The PDK used here is ASAP7 with modified .lib files: the timing, capacitance and power values were changed, while the .lef, .gds and wire RC files are unchanged. All results below are for the modified .lib, and differ from what the original PDK gives.

### config.mk
export PLATFORM = asap7
export DESIGN_NAME = dtlb_refill
export DESIGN_NICKNAME = d
export VERILOG_FILES = /design/src/rtl/tlb_pkg.sv /design/src/rtl/tlb_victim_rr.sv /design/src/rtl/dtlb_refill.sv
export SDC_FILE = /design/constraint.sdc
export NUM_CORES = 1
export LEC_CHECK = 0
export BC_NLDM_LIB_FILES = /design/modified/asap7sc7p5t_AO_RVT_FF_nldm_211120.lib /design/modified/asap7sc7p5t_INVBUF_RVT_FF_nldm_220122.lib /design/modified/asap7sc7p5t_OA_RVT_FF_nldm_211120.lib /design/modified/asap7sc7p5t_SIMPLE_RVT_FF_nldm_211120.lib /design/modified/asap7sc7p5t_SEQ_RVT_FF_nldm_220123.lib
export BUFFER_PORTS_ARGS = -buffer_cell BUFx4_ASAP7_75t_R
export CAP_MARGIN = 0
export CORE_ASPECT_RATIO = 1.75
export CORE_MARGIN = 0.75
export CORE_UTILIZATION = 48
export CORNER = BC
export CTS_CLUSTER_SIZE = 10
export DETAILED_ROUTE_END_ITERATION = 6
export PLACE_DENSITY = 0.82
export REMOVE_ABC_BUFFERS = 1
export SLEW_MARGIN = 20
export SYNTH_ARGS = -nofsm -noshare
export SYNTH_HDL_FRONTEND = slang
export SYNTH_SLANG_ARGS = --single-unit
### constraint.sdc
# times in ps, capacitances in fF
create_clock -name clk -period 350 [get_ports clk]
set_input_delay 52.5 -clock clk [delete_from_list [all_inputs] [get_ports clk]]
set_output_delay 52.5 -clock clk [all_outputs]
set_load 5 [all_outputs]
### src/rtl/tlb_pkg.sv
// ---------------------------------------------------------------------------
// tlb_pkg : shared FSM encoding and PTE field layout for the DTLB refill path
// Rev 1.0
// ---------------------------------------------------------------------------
`default_nettype none

package tlb_pkg;

   typedef enum logic [2:0] {
      ST_IDLE  = 3'd0,
      ST_REQ   = 3'd1,
      ST_WAIT  = 3'd2,
      ST_WRITE = 3'd3,
      ST_FAULT = 3'd4,
      ST_DONE  = 3'd5
   } refill_state_t;

   localparam int PTE_VALID_BIT = 15;
   localparam int PTE_PPN_MSB   = 8;
   localparam int PTE_PPN_LSB   = 0;
   localparam int PAGE_SHIFT    = 7;

endpackage : tlb_pkg

`default_nettype wire

### src/rtl/tlb_victim_rr.sv
// ---------------------------------------------------------------------------
// tlb_victim_rr : round-robin victim pointer that skips the pinned boot lines
// Rev 1.0
// ---------------------------------------------------------------------------
`default_nettype none

module tlb_victim_rr #(
   parameter int num_tlb_lines     = 4,
   parameter int first_replaceable = 2,
   localparam int idx_w = (num_tlb_lines > 1) ? $clog2(num_tlb_lines) : 1
) (
   input  logic                     clk,
   input  logic                     reset,
   input  logic                     advance,
   output logic [num_tlb_lines-1:0] onehot,
   output logic [idx_w-1:0]         index
);

   logic [idx_w-1:0] ptr;

   always_ff @(posedge clk) begin
      if (reset) begin
         ptr <= idx_w'(first_replaceable);
      end else if (advance) begin
         // Wrap back to the first replaceable line, never into the pinned range.
         if (ptr == idx_w'(num_tlb_lines - 1))
            ptr <= idx_w'(first_replaceable);
         else
            ptr <= ptr + idx_w'(1);
      end
   end

   always_comb begin
      onehot      = '0;
      onehot[ptr] = 1'b1;
   end

   assign index = ptr;

endmodule : tlb_victim_rr

`default_nettype wire

### src/rtl/dtlb_refill.sv
// ---------------------------------------------------------------------------
// dtlb_refill : services DTLB misses by fetching the PTE and writing a line
// Rev 1.0
// ---------------------------------------------------------------------------
`default_nettype none

module dtlb_refill
   import tlb_pkg::*;
#(
   parameter int                    addr_width        = 16,
   parameter int                    tag_bits_per_addr = 9,
   parameter int                    num_tlb_lines     = 4,
   parameter int                    first_replaceable = 2,
   parameter logic [addr_width-1:0] pt_base           = 16'h1000
) (
   input  logic                         clk,
   input  logic                         reset,
   input  logic                         miss_valid,
   input  logic [tag_bits_per_addr-1:0] miss_vpn,
   output logic                         busy,
   output logic                         mem_req,
   output logic [addr_width-1:0]        mem_addr,
   input  logic                         mem_ack,
   input  logic [15:0]                  mem_rdata,
   output logic [num_tlb_lines-1:0]     tlb_we,
   output logic [tag_bits_per_addr-1:0] tlb_wr_virtual,
   output logic [tag_bits_per_addr-1:0] tlb_wr_physical,
   output logic                         tlb_wr_valid,
   output logic                         page_fault,
   output logic [tag_bits_per_addr-1:0] fault_vpn
);

   localparam int victim_w = (num_tlb_lines > 1) ? $clog2(num_tlb_lines) : 1;

   refill_state_t state, state_nx;

   logic [tag_bits_per_addr-1:0] vpn_r;
   logic [tag_bits_per_addr-1:0] ppn_r;
   logic [addr_width-1:0]        addr_r;
   logic [tag_bits_per_addr-1:0] fault_vpn_r;
   logic                         advance;
   logic [num_tlb_lines-1:0]     victim_onehot;
   logic [victim_w-1:0]          unused_victim_idx;
   logic                         unused_pte_bits;

   assign unused_pte_bits = ^mem_rdata[14:9];

   always_ff @(posedge clk) begin
      if (reset) begin
         state       <= ST_IDLE;
         vpn_r       <= '0;
         ppn_r       <= '0;
         addr_r      <= '0;
         fault_vpn_r <= '0;
      end else begin
         state <= state_nx;
         if (state == ST_IDLE && miss_valid) begin
            vpn_r  <= miss_vpn;
            // PTEs are 2 bytes; the sum wraps modulo the memory address space.
            addr_r <= pt_base + addr_width'({miss_vpn, 1'b0});
         end
         if (state == ST_WAIT && mem_ack) begin
            ppn_r <= tag_bits_per_addr'(mem_rdata[PTE_PPN_MSB:PTE_PPN_LSB]);
            if (!mem_rdata[PTE_VALID_BIT])
               fault_vpn_r <= vpn_r;
         end
      end
   end

   always_comb begin
      state_nx     = state;
      busy         = 1'b1;
      mem_req      = 1'b0;
      tlb_wr_valid = 1'b0;
      page_fault   = 1'b0;
      advance      = 1'b0;
      case (state)
         ST_IDLE: begin
            busy = 1'b0;
            if (miss_valid)
               state_nx = ST_REQ;
         end
         ST_REQ: begin
            mem_req  = 1'b1;
            state_nx = ST_WAIT;
         end
         ST_WAIT: begin
            mem_req = 1'b1;
            if (mem_ack)
               state_nx = mem_rdata[PTE_VALID_BIT] ? ST_WRITE : ST_FAULT;
         end
         ST_WRITE: begin
            tlb_wr_valid = 1'b1;
            advance      = 1'b1;
            state_nx     = ST_DONE;
         end
         ST_FAULT: begin
            page_fault = 1'b1;
            state_nx   = ST_DONE;
         end
         ST_DONE: begin
            state_nx = ST_IDLE;
         end
         default: begin
            busy     = 1'b0;
            state_nx = ST_IDLE;
         end
      endcase
   end

   tlb_victim_rr #(
      .num_tlb_lines     (num_tlb_lines),
      .first_replaceable (first_replaceable)
   ) u_victim (
      .clk     (clk),
      .reset   (reset),
      .advance (advance),
      .onehot  (victim_onehot),
      .index   (unused_victim_idx)
   );

   assign mem_addr        = addr_r;
   assign tlb_we          = tlb_wr_valid ? victim_onehot : '0;
   assign tlb_wr_virtual  = vpn_r;
   assign tlb_wr_physical = ppn_r;
   assign fault_vpn       = fault_vpn_r;

endmodule : dtlb_refill

`default_nettype wire

### asap7_excerpts/config.mk
# Excerpt of asap7/config.mk
# A value set with ?= is a default, which the design's own settings replace.
export DONT_USE_CELLS          = *x1p*_ASAP7* *xp*_ASAP7*
export DONT_USE_CELLS          += SDF* ICG*
export MIN_ROUTING_LAYER       ?= M2
export MIN_CLK_ROUTING_LAYER   ?= M4
export MAX_ROUTING_LAYER       ?= M7
### asap7_excerpts/tech.lef
# Excerpt of asap7/lef/asap7_tech_1x_201209.lef
LAYER M2
  TYPE ROUTING ;
  DIRECTION HORIZONTAL ;
  WIDTH 0.018 ;
  PITCH 0.045 0.036 ;
END M2
LAYER M3
  TYPE ROUTING ;
  DIRECTION VERTICAL ;
  PITCH 0.036 ;
  WIDTH 0.018 ;
END M3
LAYER M4
  TYPE ROUTING ;
  DIRECTION HORIZONTAL ;
  PITCH 0.048 ;
  WIDTH 0.024 ;
END M4
LAYER M5
  TYPE ROUTING ;
  DIRECTION VERTICAL ;
  PITCH 0.048 ;
  WIDTH 0.024 ;
END M5
LAYER M6
  TYPE ROUTING ;
  DIRECTION HORIZONTAL ;
  PITCH 0.064 ;
  WIDTH 0.032 ;
END M6
LAYER M7
  TYPE ROUTING ;
  DIRECTION VERTICAL ;
  PITCH 0.064 ;
  WIDTH 0.032 ;
  TYPE ROUTING ;
  DIRECTION VERTICAL ;
END M7
# Excerpt of asap7/lef/asap7sc7p5t_28_R_1x_220121a.lef
SITE asap7sc7p5t
  CLASS CORE ;
  SIZE 0.054 BY 0.270 ;
END asap7sc7p5t
### asap7_excerpts/setRC.tcl
# Excerpt of asap7/setRC.tcl
# kohm/um and fF/um, for estimates until the routed wires are extracted.
set_layer_rc -layer M2 -resistance 4.62311E-02 -capacitance 1.84542E-01
set_layer_rc -layer M3 -resistance 3.63251E-02 -capacitance 1.53955E-01
set_layer_rc -layer M4 -resistance 2.03083E-02 -capacitance 1.89434E-01
set_layer_rc -layer M5 -resistance 1.93005E-02 -capacitance 1.71593E-01
set_layer_rc -layer M6 -resistance 1.18619E-02 -capacitance 1.76146E-01
set_layer_rc -layer M7 -resistance 1.25311E-02 -capacitance 1.47030E-01
set_wire_rc -signal -resistance 3.23151E-02 -capacitance 1.73323E-01
set_wire_rc -clock -resistance 5.13971E-02 -capacitance 1.44549E-01
### asap7_excerpts/modified/cells.lib
/* modified .lib: these are not the original PDK's values */
/* Excerpt of the modified library that the flow read. It holds, for a selection of cell families,
   the type with the most total area after synthesis. It also covers part of the worst setup path
   after synthesis. Delay tables are given for some arcs of that path, cut to the rows and columns
   near its slews and loads. The other tables are samples, cut to their first index points. Units
   and nominal conditions, the same in each file, are given once. Other cells, attributes and tables
   are omitted. */
/* /design/modified/asap7sc7p5t_AO_RVT_FF_nldm_211120.lib (modified) */
library (asap7sc7p5t_AO_RVT_FF_nldm_211120) {
  delay_model : table_lookup;
  capacitive_load_unit (1,ff);
  leakage_power_unit : "1pW";
  time_unit : "1ps";
  voltage_unit : "1V";
  nom_voltage : 0.77;
  lu_table_template (delay_template_7x7_x1) {
    variable_1 : input_net_transition;
    variable_2 : total_output_net_capacitance;
  }
  cell (AO21x1_ASAP7_75t_R) {
    area : 0.08748;
    leakage_power () {
      value : 154.188;
    }
    pin (Y) {
      direction : output;
      function : "(A1 * A2) + (B)";
      timing () {
        related_pin : "A1";
        timing_sense : positive_unate;
        timing_type : combinational;
        cell_rise (delay_template_7x7_x1) {
          index_1 ("5, 10");
          index_2 ("0.72, 1.44, 2.88");
          values ( \
            "15.628, 18.511, 23.675", \
            "16.7408, 19.6285, 24.7856" \
          );
        }
      }
    }
    pin (A1) {
      direction : input;
      capacitance : 0.626208;
    }
    pin (A2) {
      direction : input;
      capacitance : 0.640515;
    }
    pin (B) {
      direction : input;
      capacitance : 0.640808;
    }
  }
}
/* /design/modified/asap7sc7p5t_INVBUF_RVT_FF_nldm_220122.lib (modified) */
library (asap7sc7p5t_INVBUF_RVT_FF_nldm_211120) {
  lu_table_template (delay_template_7x7_x1) {
    variable_1 : input_net_transition;
    variable_2 : total_output_net_capacitance;
  }
  power_lut_template (power_template_7x7_x1) {
    variable_1 : input_transition_time;
    variable_2 : total_output_net_capacitance;
  }
  cell (BUFx2_ASAP7_75t_R) {
    area : 0.0729;
    leakage_power () {
      value : 124.379;
    }
    pin (Y) {
      direction : output;
      function : "A";
      timing () {
        related_pin : "A";
        timing_sense : positive_unate;
        timing_type : combinational;
        cell_rise (delay_template_7x7_x1) {
          index_1 ("5, 10, 20");
          index_2 ("1.44, 2.88");
          values ( \
            "21.8161, 25.7479", \
            "24.4375, 28.3592", \
            "29.0831, 32.9803" \
          );
        }
      }
    }
    pin (A) {
      direction : input;
      capacitance : 0.854022;
    }
  }
  cell (INVx1_ASAP7_75t_R) {
    area : 0.04374;
    leakage_power () {
      value : 48.9243;
    }
    pin (Y) {
      direction : output;
      function : "!A";
      timing () {
        related_pin : "A";
        timing_sense : negative_unate;
        timing_type : combinational;
        cell_fall (delay_template_7x7_x1) {
          index_1 ("80, 160");
          index_2 ("0.72, 1.44, 2.88");
          values ( \
            "16.8288, 23.9612, 34.8304", \
            "20.3635, 29.8771, 44.4612" \
          );
        }
      }
      internal_power () {
        related_pin : "A";
        rise_power (power_template_7x7_x1) {
          index_1 ("5, 10, 20");
          index_2 ("0.72, 1.44, 2.88");
          values ( \
            "0.165481, 0.17043, 0.174491", \
            "0.15933, 0.162308, 0.165323", \
            "0.161478, 0.162642, 0.163613" \
          );
        }
      }
    }
    pin (A) {
      direction : input;
      capacitance : 0.676879;
    }
  }
}
/* /design/modified/asap7sc7p5t_OA_RVT_FF_nldm_211120.lib (modified) */
library (asap7sc7p5t_OA_RVT_FF_nldm_211120) {
  lu_table_template (delay_template_7x7_x1) {
    variable_1 : input_net_transition;
    variable_2 : total_output_net_capacitance;
  }
  power_lut_template (power_template_7x7_x1) {
    variable_1 : input_transition_time;
    variable_2 : total_output_net_capacitance;
  }
  cell (OA21x2_ASAP7_75t_R) {
    area : 0.10206;
    leakage_power () {
      value : 132.6;
    }
    pin (Y) {
      direction : output;
      function : "(A1 * B) + (A2 * B)";
      timing () {
        related_pin : "A1";
        timing_sense : positive_unate;
        timing_type : combinational;
        cell_rise (delay_template_7x7_x1) {
          index_1 ("5, 10, 20");
          index_2 ("1.44, 2.88");
          values ( \
            "18.1471, 21.0833", \
            "19.8428, 22.7797", \
            "23.0938, 26.0005" \
          );
        }
      }
      internal_power () {
        related_pin : "B";
        when : "(!A1 * A2)";
        rise_power (power_template_7x7_x1) {
          index_1 ("5, 10, 20");
          index_2 ("1.44, 2.88, 5.76");
          values ( \
            "0.236577, 0.247525, 0.259725", \
            "0.230148, 0.24037, 0.253219", \
            "0.224966, 0.232281, 0.236787" \
          );
        }
      }
    }
    pin (A1) {
      direction : input;
      capacitance : 0.908985;
    }
    pin (A2) {
      direction : input;
      capacitance : 0.95328;
    }
    pin (B) {
      direction : input;
      capacitance : 0.935392;
    }
  }
}
/* /design/modified/asap7sc7p5t_SIMPLE_RVT_FF_nldm_211120.lib (modified) */
library (asap7sc7p5t_SIMPLE_RVT_FF_nldm_250407) {
  lu_table_template (delay_template_7x7) {
    variable_1 : input_net_transition;
    variable_2 : total_output_net_capacitance;
  }
  cell (AND2x2_ASAP7_75t_R) {
    area : 0.08748;
    cell_leakage_power : 134.343;
    leakage_power () {
      value : 134.343;
    }
    pin (Y) {
      direction : output;
      function : "(A * B)";
    }
    pin (A) {
      direction : input;
      capacitance : 0.735185;
    }
    pin (B) {
      direction : input;
      capacitance : 0.750114;
    }
  }
  cell (AND3x1_ASAP7_75t_R) {
    area : 0.08748;
    pin (Y) {
      direction : output;
      function : "(A * B * C)";
      timing () {
        related_pin : "C";
        timing_sense : positive_unate;
        timing_type : combinational;
        cell_rise (delay_template_7x7) {
          index_1 ("40, 80");
          index_2 ("1.44, 2.88, 5.76");
          values ( \
            "28.5622, 34.104, 44.0227", \
            "31.9108, 37.4971, 47.4829" \
          );
        }
      }
    }
    pin (A) {
      direction : input;
      capacitance : 0.849319;
    }
    pin (B) {
      direction : input;
      capacitance : 0.796181;
    }
    pin (C) {
      direction : input;
      capacitance : 0.839042;
    }
  }
  cell (NAND2x1_ASAP7_75t_R) {
    area : 0.08748;
    cell_leakage_power : 114.646;
    leakage_power () {
      value : 114.646;
    }
    pin (Y) {
      direction : output;
      function : "(!A) + (!B)";
      timing () {
        related_pin : "A";
        timing_sense : negative_unate;
        timing_type : combinational;
        cell_rise (delay_template_7x7) {
          index_1 ("5, 10, 20");
          index_2 ("0.72, 1.44");
          values ( \
            "9.38348, 11.8062", \
            "11.3667, 13.8039", \
            "14.8761, 17.776" \
          );
        }
      }
    }
    pin (A) {
      direction : input;
      capacitance : 1.10056;
    }
    pin (B) {
      direction : input;
      capacitance : 1.10216;
    }
  }
  cell (NOR2x2_ASAP7_75t_R) {
    area : 0.1458;
    cell_leakage_power : 201.846;
    leakage_power () {
      value : 201.846;
    }
    pin (Y) {
      direction : output;
      function : "(!A * !B)";
      timing () {
        related_pin : "A";
        timing_sense : negative_unate;
        timing_type : combinational;
        cell_rise (delay_template_7x7) {
          index_1 ("5, 10");
          index_2 ("1.44, 2.88");
          values ( \
            "11.0641, 14.1878", \
            "13.011, 16.2434" \
          );
        }
      }
    }
    pin (A) {
      direction : input;
      capacitance : 2.97272;
    }
    pin (B) {
      direction : input;
      capacitance : 3.13948;
    }
  }
  cell (OR3x1_ASAP7_75t_R) {
    area : 0.08748;
    cell_leakage_power : 146.341;
    leakage_power () {
      value : 146.341;
    }
    pin (Y) {
      direction : output;
      function : "(A) + (B) + (C)";
      timing () {
        related_pin : "C";
        timing_sense : positive_unate;
        timing_type : combinational;
        cell_fall (delay_template_7x7) {
          index_1 ("20, 40");
          index_2 ("2.88, 5.76, 11.52");
          values ( \
            "49.263, 61.757, 84.8904", \
            "53.9247, 66.5953, 89.8169" \
          );
        }
      }
    }
    pin (A) {
      direction : input;
      capacitance : 0.640621;
    }
    pin (B) {
      direction : input;
      capacitance : 0.600923;
    }
    pin (C) {
      direction : input;
      capacitance : 0.633343;
    }
  }
  cell (TIELOx1_ASAP7_75t_R) {
    area : 0.04374;
    cell_leakage_power : 2.28185;
    leakage_power () {
      value : 2.28185;
    }
    pin (L) {
      direction : output;
      function : "0";
    }
  }
  cell (XNOR2x2_ASAP7_75t_R) {
    area : 0.16038;
    cell_leakage_power : 314.905;
    leakage_power () {
      value : 314.905;
    }
    pin (Y) {
      direction : output;
      function : "(A * B) + (!A * !B)";
      timing () {
        related_pin : "A";
        timing_sense : non_unate;
        timing_type : combinational;
        cell_rise (delay_template_7x7) {
          index_1 ("5, 10, 20");
          index_2 ("1.44, 2.88");
          values ( \
            "24.2603, 26.9132", \
            "25.6121, 28.2713", \
            "27.9781, 30.6339" \
          );
        }
      }
    }
    pin (A) {
      direction : input;
      capacitance : 1.08224;
    }
    pin (B) {
      direction : input;
      capacitance : 1.01434;
    }
  }
}
/* /design/modified/asap7sc7p5t_SEQ_RVT_FF_nldm_220123.lib (modified) */
library (asap7sc7p5t_SEQ_RVT_FF_nldm_220123) {
  lu_table_template (delay_template_7x7) {
    variable_1 : input_net_transition;
    variable_2 : total_output_net_capacitance;
  }
  power_lut_template (passive_power_template_7x1) {
    variable_1 : input_transition_time;
  }
  cell (DFFHQNx1_ASAP7_75t_R) {
    area : 0.2916;
    leakage_power () {
      value : 171.796;
    }
    pin (QN) {
      direction : output;
      function : "IQN";
      timing () {
        related_pin : "CLK";
        timing_sense : non_unate;
        timing_type : rising_edge;
        cell_rise (delay_template_7x7) {
          index_1 ("5, 10");
          index_2 ("2.88, 5.76, 11.52, 23.04");
          values ( \
            "84.6405, 102.783, 134.54, 195.048", \
            "87.7037, 105.887, 137.67, 198.155" \
          );
        }
      }
    }
    pin (CLK) {
      direction : input;
      capacitance : 0.50635;
      internal_power () {
        when : "(!D * !QN)";
        fall_power (passive_power_template_7x1) {
          index_1 ("5, 10");
          values ( \
            "0.510957, 0.506832" \
          );
        }
      }
    }
    pin (D) {
      direction : input;
      capacitance : 0.602709;
    }
    ff (IQN,IQNN) {
      clocked_on : "CLK";
      next_state : "!D";
    }
  }
}
Results with the modified .lib:
Word-level counts from Yosys, hierarchy flattened --
Index checks and enable logic that the tools add are counted.
Operators by class: $add $sub $neg 2, multiply operators 0, div/mod/pow operators 0, $lt $le $gt $ge 2, equality and inequality tests 8, shift-type cells 0, multiplexer cells 12, bitwise logic cells 1, reduce and logical (&&, ||, !) cells 9
Operators by type and width (count):
- $add 13x10->14 const A | 1
- $pmux 3 s4 | 1
- $mux 3 | 3
- $eq 3x2->1 const B | 2
- $eq 3x3->1 const B | 2
- $mux 1 | 5
- $reduce_or 5->1 | 1
- $mux 4 | 1
- $ne 2x2->1 const B | 2
- $reduce_and 2->1 | 2
- $reduce_or 2->1 | 2
- $eq 3x1->1 const B | 1
- $logic_and 1x1->1 | 3
- $logic_not 3->1 | 1
- $lt 2x3->1 const B | 1
- $add 2x1->2 const B | 1
- $demux 1 s2 | 1
- $eq 2x2->1 const B | 1
- $ge 2x1->1 const B | 1
- $mux 2 | 1
- $not 1->1 | 1
Storage, ports and cells: flip-flop bits (word level) 48, latch bits 0, bits in writable memories 0, memory bits (read-only) 0, output and inout port bits 51, word-level logic and storage cells 40, memories 0

Longest topological paths before layout --
word-level depth 5, gate-level depth with buffers 6, depth with buffers taken out 5

Cells and area by module --
From an unflattened synthesis, not the netlist that was laid out.
Unflattened totals: cell total of the unflattened synthesis 181, area, all modules 22.220 um2
By module, submodules not included:
- dtlb_refill | instances 1, cells each 170, area each 20.689 um2, sequential area each 9.040 um2
- tlb_victim_rr | instances 1, cells each 11, area each 1.531 um2, sequential area each 0.583 um2

Least setup slack after synthesis --
Ideal clock, no wire load.
kind reg2out, start register state[2], end output tlb_we[0], data arrival time 264.5 ps, required time 297.5 ps, setup slack 33.0 ps, stages on the path, launching flop included 5, path buffers 0, path through DFFHQNx1 -> INVx1 -> OR3x1 -> INVx2 -> AND3x1
Between the ends: longest elaborated chain between the ends 3
RTL lines:
- start: declaration | line dtlb_refill.sv:35 | refill_state_t state, state_nx;
- start signal: assignment | line dtlb_refill.sv:56 | state <= state_nx;
- $eq 3x2->1 | line dtlb_refill.sv:77 | case (state)
- $mux 1 | line dtlb_refill.sv:77
- named net tlb_wr_valid | line dtlb_refill.sv:28 | output logic tlb_wr_valid,
- $mux 4 | line dtlb_refill.sv:123 | assign tlb_we = tlb_wr_valid ? victim_onehot : '0;
- end: declaration | line dtlb_refill.sv:25 | output logic [num_tlb_lines-1:0] tlb_we,
The timed path passes the listed nets, and every way through them passes these cells.

Worst setup path after layout --
start register state[0], end output tlb_we[3]
Between the ends: longest elaborated chain between the ends 3
RTL lines (line):
- $eq 3x2->1 | dtlb_refill.sv:77
- $mux 1 | dtlb_refill.sv:77
- $mux 4 | dtlb_refill.sv:123
No other way between the ends.

The excerpt's cells in the synthesized netlist --
Cells by type:
- DFFHQNx1 | count 33, area of all instances 9.623 um2
- OA21x2 | count 24, area of all instances 2.449 um2
- INVx1 | count 37, area of all instances 1.618 um2
- BUFx2 | count 20, area of all instances 1.458 um2
- AO21x1 | count 11, area of all instances 0.962 um2
- NAND2x1 | count 10, area of all instances 0.875 um2
- AND2x2 | count 6, area of all instances 0.525 um2
- AND3x1 | count 4, area of all instances 0.350 um2
- OR3x1 | count 3, area of all instances 0.262 um2
- XNOR2x2 | count 1, area of all instances 0.160 um2
- NOR2x2 | count 1, area of all instances 0.146 um2
- TIELOx1 | count 1, area of all instances 0.044 um2
- other types (8) | count 28, area of all instances 3.251 um2
- all cells | count 179, area of all instances 21.724 um2

Cell delays on the worst setup path before layout --
Ideal clock, no wire load.
Launch: kind reg2out, clock arrival at the launching flip-flop 0.0 ps
Arc by arc:
- DFFHQNx1 | arc CLK to QN, transitions rise to rise, slew at the input 0.0 ps, fanout 7, output load 7.04 fF, arc delay 106.7 ps
- INVx1 | arc A to Y, transitions rise to fall, slew at the input 97.9 ps, fanout 2, output load 1.46 fF, arc delay 25.4 ps
- OR3x1 | arc C to Y, transitions fall to fall, slew at the input 35.5 ps, fanout 3, output load 3.49 fF, arc delay 55.6 ps
- INVx2 | arc A to Y, transitions fall to rise, slew at the input 39.4 ps, fanout 4, output load 7.69 fF, arc delay 34.9 ps
- AND3x1 | arc C to Y, transitions rise to rise, slew at the input 45.0 ps, fanout 1, output load 5.00 fF, arc delay 41.8 ps
End of the path: data arrival time 264.5 ps, required time 297.5 ps, setup slack 33.0 ps

Results with the modified .lib:
==> key figures <==
Outcome
  • Status: complete, but fails checks
  • Failing checks: negative setup slack

Yosys
  • FF+latch count, synth: 33
  • Synth Cell Area: 21.7 µm²
  • Syn_area_per_cell: 0.121 µm²
  • Netlist cell types: 20
  • Synthesis Warnings: 1
  • Async SR Flop Fraction: 0
  • Sequential fraction of the synthesis area: 0.443
  • Ys flop type: DFFHQNx1
  • Post-Syn Instances: 179

Flow run
  • Max cap viols: 0

Final layout
  • Reg area: 9.65 µm²
  • Synth-to-Final Area Change: 48.8%
  • Multi-input logic area: 8.75 µm²
  • Finished Core Util: 0.737
  • Share of layout cells above drive strength 1: 0.617
  • Layout Cells excl Fill: 325
  • Fillers: 241
  • Commonest non-fill, non-tap cell in the layout: BUFx4
  • Number of diodes: 0
  • Most frequent cells in the layout: 59 x BUFx4, 33 x INVx1, 31 x DFFHQNx1
  • Nets: 289
  • Finished Cell Area: 32.3 µm²

Power and ir drop
  • Worst-case vdd ir drop: 4.28 mV
  • Pwr/cell area: 12400 mW/mm²
  • Lkg Pwr: 29.5 nW
  • Total power: 0.399 mW

Floorplan
  • Die area: 68.5 µm²
  • Die Y: 10.4 µm
  • Core Rows: 32
  • Starting density of the core: 0.495
  • I/O pin count: 80
  • Die Wd: 6.59 µm
  • Core Footprint: 43.9 µm²

Route
  • Antenna viol nets, final: 0
  • First-pass detailed-route iteration total: 2
  • Drt drc: 0
  • Vias per inst: 5.48
  • Routed WL: 461 µm
  • WL/cell: 1.42 µm
  • DR iter-0 viols: 43
  • Vias: 1780

Clock network
  • Clock slew at reported path FFs: 42 ps
  • Root Driver: BUFx2
  • CTS sink count: 33
  • CTS tree: done
  • H-tree depth: 2
  • Worst skew pair latency: 72 ps
  • CTS buffer count: 5
  • CTS max path bufs: 2

STA
  • Final setup vio count: 8
  • Worst slew margin: 0.728
  • Final Hold Vio Count: 0
  • Hold WS: 4.24 ps
  • Fmax: 2600 MHz
  • RSZ-0062 raised after global routing: true
  • Skew final: 5.60 ps
  • Final slew viol count: 0
  • Post-route minimum period: 384 ps
  • Fin Setup TNS: -165 ps
  • Worst setup margin: -34.0 ps
  • Worst slew pin tran: 87.2 ps
  • Crit share post-route: 1.10

Placement
  • IO buf count: 67
  • Post-placement cell area: 29.4 µm²
  • Place WS: 24.8 ps
  • Placed Cells: 298
  • HPWL after detailed placement: 346 µm
  • Final Wtd Congestion: 0.564

Global route
  • Vias in the first global route: 1729
  • Largest net degree at the start of global routing: 19
  • GRT Total Usage: 0.0835
  • Gr ovfl total: 0
  • First-pass GRT wire length: 724 µm

Setup path
  • Worst endpoint data arrival time: 332 ps
  • Type of origin of the critical path: flop
  • Worst Path Max Fanout: 3
  • Required @ worst endpoint: 298 ps
  • CP Capture Type: output pin
  • Critical path type: flop to output pin

Hold path
  • Worst hold path type: primary input to flop
## final timing paths
check	endpoint	slack, ps	cells past startpoint	from
setup / recovery	tlb_we[3]	-34	4	state[0]
hold / removal	tlb_wr_physical[0]	4	2	mem_rdata[0]
setup reg to reg	tlb_wr_physical[1]	15	6	state[2]
hold reg to reg	mem_addr[12]	75	1	mem_addr[12]
## cell usage after synthesis (2+ instances only)
master,instances,area (µm²)
AND2x2,6,0.525
AND3x1,4,0.350
AO21x1,11,0.962
BUFx2,20,1.46
BUFx6f,2,0.292
DFFHQNx1,33,9.62
INVx1,37,1.62
NAND2x1,10,0.875
OA211x2,20,2.33
OA21x2,24,2.45
OR3x1,3,0.262
## cell families (layout without fill, tap and decap cells)
family,after synthesis,in the layout,share of synthesized area
AND/OR/NAND/NOR,28,28,0.120
flip-flops,33,33,0.443
other,1,6,0.00201
buffers and inverters,60,137,0.158
AO/OA/AOI/OAI,56,56,0.270
XOR/XNOR,1,1,0.00738
## sequential cells by signal (all words and copies together), names as in the netlist
signal / cells
fault_vpn: 9
mem_addr: 2
state: 3
tlb_wr_physical: 9
tlb_wr_virtual: 8
u_victim.index: 2
## critical path, cell delays in order (launching register included)
cell	delay, ps
DFFHQNx2	105
OR3x1	63
OR3x1	50
INVx2	14
BUFx6f	27
## final cells by class
type,instances,share of cell area
sequential,33,0.299
timing repair buffer,91,0.288
multi-input combinational,85,0.271
tap,64,0.0577
inverter,38,0.0555
clock buffer,7,0.0185
tie,6,0.00812
clock inverter,1,0.00271
## metal layers
layer | routed length [µm] | part of all wire | track usage
M3 | 233 | 0.51 | 0.163
M6 | 0 | 0 | 0
M5 | 44 | 0.095 | 0.0623
M4 | 35 | 0.076 | 0.0365
M2 | 148 | 0.32 | 0.147
M7 | 0 | 0 | 0
## power by group
group / total [mW] / leakage [nW] / internal, mW / switching, mW
registers: 0.124 / 6.19 / 0.116 / 0.00761
logic: 0.188 / 22.6 / 0.0866 / 0.102
clock network: 0.0870 / 0.658 / 0.0329 / 0.0541
## timing repair
action | CTS | global route
pin swaps | 5 | 2
endpoints found under the hold margin | 1 | 13
hold buffers | 1 | 13
setup buffers | 5 | 0
setup endpoints to repair | 7 | 8
gates cloned | 0 | 0
resized for setup | 29 | 2
Power figures use the tool's default switching activity.
